<file path="src/rtl/tts_pkg.sv">
// Shared types and constants for the truth-table sweeper.
package tts_pkg;

    localparam int unsigned N_VECTORS = 8;
    localparam int unsigned IDX_W     = 3;

    typedef enum logic [2:0] {
        StIdle,
        StApply,
        StSettle,
        StSample,
        StDone
    } tts_state_e;

endpackage

</file>
<file path="src/rtl/tts_sync2.sv">
// Two-flop synchronizer for a single asynchronous input bit.
module tts_sync2 (
    input  logic clk,
    input  logic rst_n,
    input  logic d,
    output logic q
);

    logic meta_q;
    logic sync_q;

    always_ff @(posedge clk or negedge rst_n) begin
        if (!rst_n) begin
            meta_q <= 1'b0;
            sync_q <= 1'b0;
        end else begin
            meta_q <= d;
            sync_q <= meta_q;
        end
    end

    assign q = sync_q;

endmodule

</file>
<file path="src/rtl/truth_table_sweeper.sv">
// Steps a 3-bit vector through 0..7, waits for the circuit to settle, and captures a dual-rail
// truth table. Define TTS_ERR_ABORT_EN to end the sweep at the first dual-rail violation.
module truth_table_sweeper
    import tts_pkg::*;
#(
    parameter int unsigned SETTLE_CYCLES = 16,
    parameter int unsigned SETTLE_W      = 16
) (
    input  logic                 clk,
    input  logic                 rst_n,
    input  logic                 start,
    output logic                 busy,
    output logic                 done,
    output logic [IDX_W-1:0]     drv_in,
    input  logic                 sense_out1,
    input  logic                 sense_out2,
    output logic [N_VECTORS-1:0] tt_out1,
    output logic [N_VECTORS-1:0] tt_out2,
    output logic [N_VECTORS-1:0] err_mask
);

`ifdef TTS_ERR_ABORT_EN
    localparam bit ErrAbort = 1'b1;
`else
    localparam bit ErrAbort = 1'b0;
`endif

    localparam logic [SETTLE_W-1:0] SettleLoad = SETTLE_W'(SETTLE_CYCLES - 1);
    localparam logic [IDX_W-1:0]    LastIdx    = IDX_W'(N_VECTORS - 1);

    tts_state_e           state_q, state_d;
    logic [IDX_W-1:0]     idx_q, idx_d;
    logic [SETTLE_W-1:0]  cnt_q, cnt_d;
    logic [N_VECTORS-1:0] tt1_q, tt1_d;
    logic [N_VECTORS-1:0] tt2_q, tt2_d;
    logic [N_VECTORS-1:0] err_q, err_d;
    logic                 s1_sync, s2_sync;
    logic                 viol;

    tts_sync2 u_sync_out1 (
        .clk   (clk),
        .rst_n (rst_n),
        .d     (sense_out1),
        .q     (s1_sync)
    );

    tts_sync2 u_sync_out2 (
        .clk   (clk),
        .rst_n (rst_n),
        .d     (sense_out2),
        .q     (s2_sync)
    );

    // Both rails equal means the circuit is neither cleanly 0 nor 1.
    assign viol = (s1_sync == s2_sync);

    always_comb begin
        state_d = state_q;
        idx_d   = idx_q;
        cnt_d   = cnt_q;
        tt1_d   = tt1_q;
        tt2_d   = tt2_q;
        err_d   = err_q;
        case (state_q)
            StIdle: begin
                if (start) begin
                    tt1_d   = '0;
                    tt2_d   = '0;
                    err_d   = '0;
                    idx_d   = '0;
                    state_d = StApply;
                end
            end
            StApply: begin
                cnt_d   = SettleLoad;
                state_d = StSettle;
            end
            StSettle: begin
                if (cnt_q == '0) begin
                    state_d = StSample;
                end else begin
                    cnt_d = cnt_q - 1'b1;
                end
            end
            StSample: begin
                tt1_d[idx_q] = s1_sync;
                tt2_d[idx_q] = s2_sync;
                err_d[idx_q] = viol;
                if (idx_q == LastIdx || (ErrAbort && viol)) begin
                    state_d = StDone;
                end else begin
                    idx_d   = idx_q + 1'b1;
                    state_d = StApply;
                end
            end
            StDone: begin
                state_d = StIdle;
            end
            default: begin
                state_d = StIdle;
            end
        endcase
    end

    always_ff @(posedge clk or negedge rst_n) begin
        if (!rst_n) begin
            state_q <= StIdle;
            idx_q   <= '0;
            cnt_q   <= '0;
            tt1_q   <= '0;
            tt2_q   <= '0;
            err_q   <= '0;
        end else begin
            state_q <= state_d;
            idx_q   <= idx_d;
            cnt_q   <= cnt_d;
            tt1_q   <= tt1_d;
            tt2_q   <= tt2_d;
            err_q   <= err_d;
        end
    end

    // The index doubles as the drive vector, so drv_in holds its last value between sweeps.
    assign drv_in   = idx_q;
    assign busy     = (state_q != StIdle);
    assign done     = (state_q == StDone);
    assign tt_out1  = tt1_q;
    assign tt_out2  = tt2_q;
    assign err_mask = err_q;

endmodule

</file>
<file path="config.mk">
export PLATFORM = asap7
export DESIGN_NAME = truth_table_sweeper
export DESIGN_NICKNAME = d
export VERILOG_FILES = /design/src/rtl/tts_pkg.sv /design/src/rtl/tts_sync2.sv /design/src/rtl/truth_table_sweeper.sv
export SDC_FILE = /design/constraint.sdc
export NUM_CORES = 1
export LEC_CHECK = 0
export ABC_AREA = 1
export BUFFER_PORTS_ARGS = -buffer_cell BUFx2_ASAP7_75t_R
export CAP_MARGIN = 15
export CORE_MARGIN = 1.2
export CORE_UTILIZATION = 45
export CORNER = BC
export CTS_BUF_LIST = BUFx8_ASAP7_75t_R
export DETAILED_ROUTE_END_ITERATION = 8
export HOLD_SLACK_MARGIN = 12.0
export MAX_ROUTING_LAYER = M5
export PLACE_DENSITY = 0.65
export RECOVER_POWER = 100
export SLEW_MARGIN = 15
export SYNTH_ARGS = -nofsm -noshare
export SYNTH_HDL_FRONTEND = slang
export SYNTH_SLANG_ARGS = --single-unit
</file>
<file path="constraint.sdc">
# times in ps, capacitances in fF
create_clock -name clk -period 270 [get_ports clk]
set_input_delay 13.5 -clock clk [delete_from_list [all_inputs] [get_ports clk]]
set_output_delay 13.5 -clock clk [all_outputs]
set_load 1 [all_outputs]
</file>
# == After elaboration in Yosys (flattened, before gate mapping) ==
# Index checks and enable logic that the tools add are counted.
# word_totals
regBits,50
latchBits,0
ramBits,0
mem_bits_ro,0
inputBits,5
output_inout_bits,29
wordCells,52
n_memories,0
# classes
add_sub_neg,2
mul,0
div_mod_pow,0
n_lt_le_gt_ge,2
eq_ne,10
shift,0
muxes,18
bitwise_logic,0
n_reduce_logical,10
# op_table
cell,count
8-bit case mux with 2 select lines,3
16-bit case mux with 2 select lines,1
8-bit bitwise mux,3
16-bit zero test,1
16-bit two-way mux,1
"16-bit by 1-bit subtractor with 16-bit output, second input constant",1
3-bit two-way mux,5
3-bit case mux with 4 select lines,1
8-bit two-way mux,1
"2-bit != test, second input constant",4
"3-bit by 2-bit equality test with 1-bit output, second input constant",2
"3-bit equality test, second input constant",2
3-bit case mux with 2 select lines,1
2-bit AND reduction,3
"3-bit by 4-bit < comparator with 1-bit output, second input constant",1
2-bit nonzero test,2
"3-bit by 1-bit adder with 3-bit output, second input constant",1
1-bit demux with 3-bit select,1
"3-bit by 1-bit equality test with 1-bit output, second input constant",1
"3-bit by 1-bit greater-or-equal comparator with 1-bit output, second input constant",1
3-bit zero test,1
3-bit AND reduction,1
3-bit nonzero test,1
1-bit equality test,1
2 further kinds,2

# == Logic depth before layout (Yosys ltp) ==
# Gate-level depths: netlist of run 1.
# depth
depth_word,6
ltp_mapped,9
mapped_depth_nobuf,7

# == By module ==
# From an unflattened synthesis of run 1, not the netlist that was laid out.
# hier_totals
hier_cells,303
area_unflattened_um2,42.530
# by_module_without_submodules
mod,instances,cells_each,area_each_um2
truth_table_sweeper,1,293,40.634
tts_sync2,2,5,0.948

# == Least setup slack after synthesis of run 1 ==
# No wires, ideal clock.
# synth_path
path_type,register -> register
start,register cnt_q[3]
end,register cnt_q[10]
setup_time_ps,15.1
arrival_time_ps,208.0
setup_slack_ps,46.9
stages_incl_launch_ff,9
n_path_buf,1
cell_sequence,DFFASRHQNx1 -> NAND2x1 -> NOR2x2 -> NAND2x2 -> OAI21x1 -> NAND2x2 -> INVx2 -> BUFx6f -> OAI21x1
# synth_via
elab_chain_len,3
elab_cells_between_ends,6
# synth_rtl
element,line_no,text
from (decl),truth_table_sweeper.sv:33,"logic [SETTLE_W-1:0] cnt_q, cnt_d;"
from (signal assigned),truth_table_sweeper.sv:116,cnt_q <= cnt_d;
16-bit by 1-bit subtractor with 16-bit output or 16-bit zero test (tied branches),"truth_table_sweeper.sv:82, truth_table_sweeper.sv:79",
16-bit two-way mux or 2-bit != test (tied branches),--,
16-bit case mux with 2 select lines or 2-bit AND reduction (tied branches),--,
# Parallel ways exist; a longest one is shown, timed or not. The select of a mux whose other input is x is not followed.
# A chain may end at the register's enable or synchronous reset.

# == Final worst setup path of run 1 ==
# Same ends and word-level chain as after synthesis.

==> flow_metrics.env, run 1 <==
export IMPL_dr_pass1_iters=4
export IMPL_path_cells="NAND2x1, NOR2x2, NAND2x2, OAI21x1, NAND2x2, INVx2, OAI21x1"
export IMPL_crit_type="reg2reg"
export IMPL_vias_per_cell=6.00
export IMPL_powerDensity_nw_per_um2=19500
export IMPL_ant_nets=0
export IMPL_yosys_cell_count_top_type="INVx1"
export IMPL_p_leak_nw=23.4
export IMPL_max_freq_mhz=4010
export IMPL_path_clk_slew_ps=16
export IMPL_synth_seq_cells=50
export IMPL_hold_violations=0
export IMPL_grt_max_degree=51
export IMPL_fin_setup_tns_ps=0
export IMPL_cpMaxStageDelayCell="DFFASRHQNx1"
export IMPL_crit_arrival_ps=273
export IMPL_die_w_um=12.1
export IMPL_synth_seq_area_share=0.448
export IMPL_drv_cap=0
export IMPL_wirelength_um=742
export IMPL_grt_pass1_vias=2653
export IMPL_synthCells=301
export IMPL_ios=34
export IMPL_cts_root_buf="BUFx8"
export IMPL_netlist_area_um2=42.3
export IMPL_cp_max_fo=11
export IMPL_rsz0062_at_grt="no"
export IMPL_critical_path_required_ps=294
export IMPL_startpoint_type="flip-flop"
export IMPL_ys_types=25
export IMPL_diodes=0
export IMPL_drive_above_1_share=0.198
export IMPL_cp_end_kind="flip-flop"
export IMPL_grt_pass1_wl_um=1250
export IMPL_initial_core_util=0.465
export IMPL_htree_levels=2
export IMPL_coreArea_um2=90.8
export IMPL_fp_row_count=35
export IMPL_io_buffer_count=33
export IMPL_ctsLongestPathBuffers=2
export IMPL_netlist_area_leader_share=0.448
export IMPL_synth_area_leaders="DFFASRHQNx1 45%, OAI22x1 7.6%, NAND2x1 6.8%"
export IMPL_fillCellCount=489
export IMPL_tightest_slew_ps=159
export IMPL_slew_violations=0
export IMPL_grt_usage=0.0839
export IMPL_fin_crit_sh=0.923
export IMPL_via_count=2782
export IMPL_synthFlopType="DFFASRHQNx1"
export IMPL_critPathMaxStageDelay_ps=56
export IMPL_dieArea_um2=146
export IMPL_ir_drop_v=0.00501
export IMPL_drt_initial_drc_count=39
export IMPL_synth_area_per_cell_um2=0.140
export IMPL_status="complete, no violations"
export IMPL_clock_latency_ps=38
export IMPL_p_total_uw=986
export IMPL_post_dp_hpwl_um=545
export IMPL_overflow=0
export IMPL_layout_min_cycle_time_ps=249
export IMPL_finalSetupViolCount=0
export IMPL_nets=398
export IMPL_ys_warn_count=1
export IMPL_relSlewSlack=0.502
export IMPL_yosysTopAreaCell="DFFASRHQNx1"
export IMPL_drc=0
export IMPL_dieHeight_um=12.1
export IMPL_cts_tree="built"
export IMPL_skew_ps=2.98
export IMPL_netlist_top_cells_count="59 x INVx1, 50 x DFFASRHQNx1, 33 x NAND2x1"
export IMPL_hold_class="in2reg"
export IMPL_post_cts_setup_buffers=0
export IMPL_clock_sinks=50
export IMPL_synthArstFlopShare=1.00
export IMPL_post_drt_wl_per_cell_um=1.60
export IMPL_cts_buffers=5
export IMPL_area_growth_pct=19.3
export IMPL_gp_congestion=0.601
## power by group
group          leakage [nW]  switching (mW)  internal, mW
logic                  17.1           0.291         0.151
clock network          1.06          0.0994         0.106
registers              5.27          0.0624         0.275
total                  23.4           0.453         0.533
## critical path, delay by kind of cell (launching register included)
family / cells / cell delay, ps
AO/OA/AOI/OAI: 2 / 30
buffers and inverters: 1 / 31
flip-flops: 1 / 56
AND/OR/NAND/NOR: 4 / 112
## layout by cell type, fill, tap and decap left out, types with 6 or more instances in the layout
cell type and count:
NOR3x1 7, NAND2x1 33, DFFASRHQNx1 50, OAI22x1 22, NAND3x1 11, BUFx8 6, BUFx2 44, AND2x2 13
AOI21x1 14, TIEHIx1 50, OAI21x1 19, NOR2x1 18, AO21x1 14, INVx1 59, AND3x1 11
## cell type report
cell class	instances	area [um2]	area share
multi-input combinational	178	19.7	0.390
sequential	50	19.0	0.376
timing repair buffer	47	3.47	0.0688
inverter	61	2.70	0.0535
tie	50	2.19	0.0434
tap	70	2.04	0.0405
clock buffer	6	1.05	0.0208
clock inverter	2	0.394	0.00780
## routing by layer
layer,GRT usage,wire length (um),vias to the layer above
M7,-,0,-
M2,0.155,299,1529
M6,-,0,0
M4,0.0164,55,24
M1,-,-,1100
M3,0.129,369,129
M5,0.0144,17,0
## per-stage QoR
step	std cells	instance area (um2)	hold slack, ps	setup slack [ps]	utilization
2_1_floorplan	350	44.4	-3.40	46.9	-
4_1_cts	464	50.5	13.5	22.2	0.556
5_1_grt	464	50.4	14.5	13.5	0.555
3_5_place_dp	447	48.4	14.6	24.0	0.533
3_3_place_gp	447	48.4	14.6	26.3	0.533
6_report	464	50.4	13.6	20.9	0.555
## final timing paths
path                                    start             to  slack [ps]  cells after the start
setup / recovery                     cnt_q[3]      cnt_q[10]          21                      7
setup reg to reg                     cnt_q[3]      cnt_q[10]          21                      7
hold / removal                          start     state_q[0]          14                      3
hold reg to reg            u_sync_out1.meta_q  u_sync_out1.q          31                      1
max in group asynchronous               rst_n      cnt_q[12]         223                      2
min in group asynchronous               rst_n    err_mask[1]          16                      2
## cells by family after synthesis
kind of cell / after synthesis / share of synthesized area
xor gates and xnor gates: 1 / 0.00379
other: 1 / 0.00103
DFF: 50 / 0.448
AOI/OAI and AO/OA: 75 / 0.212
and+or+nand+nor: 102 / 0.249
buffers and inverters: 72 / 0.0859
## flip-flops by register name (all words and copies together) (netlist names)
name                cells
cnt_q                  16
u_sync_out2.q           1
tt_out1                 8
err_mask                8
drv_in                  3
u_sync_out1.meta_q      1
state_q                 3
tt_out2                 8
u_sync_out2.meta_q      1
u_sync_out1.q           1
## repair_timing
item / CTS / global route
endpoints found under the hold margin: 17 / 0
resized for setup: 0 / 0
hold buffers: 9 / 0
Note: power is estimated with default switching activity, not from simulation.
==> run 2: changes to the inputs <==
clock period = 300 ps   (was 270 ps; I/O delays follow)
==> run 2 against run 1 <==
Design area decreased by 1.1%. Cell count shrank 0.43%. Sequential share of layout area increased by 0.41 points. Critical endpoint is now cnt_q[11]. Register-to-register slack gained 18 ps. Setup slack improved by 18 ps. Clock-buffer cell count fell by 1.
==> flow_metrics.env, run 2 (synthesis results as in run 1) <==
export IMPL_skew_ps=3.25
export IMPL_ctsLongestPathBuffers=2
export IMPL_drive_above_1_share=0.189
export IMPL_p_switching_uw=401
export IMPL_drv_cap=0
export IMPL_cts_resized=0
export IMPL_die_w_um=12.1
export IMPL_fin_setup_tns_ps=0
export IMPL_p_seq_frac=0.351
export IMPL_fillCellCount=487
export IMPL_dp_cells=446
export IMPL_wirelength_um=740
export IMPL_post_cts_setup_buffers=0
export IMPL_coreArea_um2=90.8
export IMPL_critical_path_required_ps=323
export IMPL_seqCellArea_um2=19.0
export IMPL_startpoint_type="flip-flop"
export IMPL_dr_pass1_iters=4
export IMPL_m3_length_um=366
export IMPL_finalSetupViolCount=0
export IMPL_max_freq_mhz=3830
export IMPL_dieArea_um2=146
export IMPL_grt_max_degree=51
export IMPL_clock_latency_ps=38
export IMPL_post_drt_wl_per_cell_um=1.60
export IMPL_powerDensity_nw_per_um2=17400
export IMPL_p_comb_frac=0.458
export IMPL_clockPowerShare=0.191
export IMPL_hold_violations=0
export IMPL_layout_commonest_cell="INVx1"
export IMPL_fin_crit_sh=0.871
export IMPL_cp_end_kind="flip-flop"
export IMPL_m2Wirelength_um=315
export IMPL_overflow=0
export IMPL_ctsHoldBuffers=9
export IMPL_p_leak_nw=23.0
export IMPL_largest_register_ffs=16
export IMPL_cts_tree="built"
export IMPL_dieHeight_um=12.1
export IMPL_post_dp_hpwl_um=553
export IMPL_vias_per_cell=6.03
export IMPL_path_clk_slew_ps=15
export IMPL_fp_row_count=35
export IMPL_status="complete, no violations"
export IMPL_tightest_slew_ps=172
export IMPL_crit_type="reg2reg"
export IMPL_top_register="cnt_q"
export IMPL_rsz0062_at_grt="no"
export IMPL_mostFrequentLayoutCells="60 x INVx1, 50 x DFFASRHQNx1, 50 x TIEHIx1, 43 x BUFx2, 33 x NAND2x1"
export IMPL_io_buffer_count=33
export IMPL_regToRegEndpoint="cnt_q[11]"
export IMPL_drc=0
export IMPL_gp_congestion=0.645
export IMPL_clock_sinks=50
export IMPL_ant_nets=0
export IMPL_diodes=0
export IMPL_ios=34
export IMPL_r2r_start="cnt_q[0]"
export IMPL_reg2reg_slack_ps=39
export IMPL_internal_power_uw=465
export IMPL_crit_arrival_ps=284
export IMPL_multi_input_area_um2=19.6
export IMPL_via_count=2786
export IMPL_layout_min_cycle_time_ps=261
export IMPL_drt_initial_drc_count=83
export IMPL_initial_core_util=0.465
export IMPL_fin_cells=462
export IMPL_hold_class="in2async"
export IMPL_area_growth_pct=18.0
export IMPL_cp_max_fo=11
export IMPL_cts_root_buf="BUFx8"
export IMPL_nets=397
export IMPL_dr_wl_m4_um=42
export IMPL_htree_levels=2
export IMPL_cts_buffers=5
export IMPL_grt_pass1_vias=2609
export IMPL_slew_violations=0
export IMPL_grt_usage=0.0842
export IMPL_grt_pass1_wl_um=1260
export IMPL_rr_worst_depth=7
export IMPL_p_sw_frac=0.463
export IMPL_ir_drop_v=0.00453
export IMPL_relSlewSlack=0.461
## run 2: cell count changes in the layout (fill, tap and decap cells not counted)
| cell | before | now |
|---|---|---|
| INVx2 | 2 | 1 |
| NOR2x2 | 1 | 0 |
| CKINVDCx5p33 | 1 | 0 |
| INVx1 | 59 | 60 |
| INVx5 | 0 | 1 |
| NOR2x1 | 18 | 19 |
| BUFx2 | 44 | 43 |
| BUFx8 | 6 | 5 |
## run 2: per-layer routing
metal | share of wire | GRT usage | up-vias
M4 | 0.057 | 0.0156 | 22
M3 | 0.49 | 0.127 | 104
M7 | 0 | - | -
M1 | - | - | 1097
M2 | 0.43 | 0.160 | 1563
M5 | 0.019 | 0.0136 | 0
M6 | 0 | - | 0
## run 2: final cells by class
| cell class | instances | share of cell area |
|---|---|---|
| sequential | 50 | 0.380 |
| clock buffer | 5 | 0.0175 |
| tie | 50 | 0.0438 |
| clock inverter | 2 | 0.00351 |
| timing repair buffer | 46 | 0.0681 |
| inverter | 61 | 0.0538 |
| multi-input combinational | 178 | 0.393 |
| tap | 70 | 0.0409 |
## run 2: worst max-delay path: stages, from the launching register on
cell and delay (ps):
DFFASRHQNx1 57, NAND2x2 26, NOR2x1 41, NAND2x2 32, OAI21x1 15, NAND2x2 24
INVx2 31, OAI21x1 17
## run 2: power groups by stage
stage / sequential (mW) / combinational [mW] / clock [mW]
6_report: 0.304 / 0.396 / 0.166
4_1_cts: 0.305 / 0.403 / 0.168
5_1_grt: 0.308 / 0.419 / 0.175
2_1_floorplan: 0.295 / 0.344 / 0
3_3_place_gp: 0.309 / 0.397 / 0
3_5_place_dp: 0.310 / 0.399 / 0
## run 2: worst max path at each step
stage | start | to | slack [ps]
floorplan | cnt_q[3] | cnt_q[10] | 77
global placement | cnt_q[3] | cnt_q[15] | 59
detailed placement | cnt_q[3] | cnt_q[11] | 55
CTS | cnt_q[3] | cnt_q[11] | 54
global route | cnt_q[3] | cnt_q[9] | 29
finish | cnt_q[0] | cnt_q[11] | 39
## run 2: metrics by stage
| step | hold WS (ps) | total power [mW] | setup WS, ps | cell area (um2) | utilization |
|---|---|---|---|---|---|
| floorplan | -1.90 | 0.640 | 76.9 | 44.4 | - |
| global placement | 16.1 | 0.706 | 58.7 | 48.3 | 0.532 |
| detailed placement | 16.2 | 0.709 | 55.4 | 48.3 | 0.532 |
| CTS | 15.8 | 0.876 | 53.8 | 50.0 | 0.550 |
| global route | 16.1 | 0.902 | 29.2 | 49.9 | 0.549 |
| finish | 12.9 | 0.866 | 38.8 | 49.9 | 0.549 |
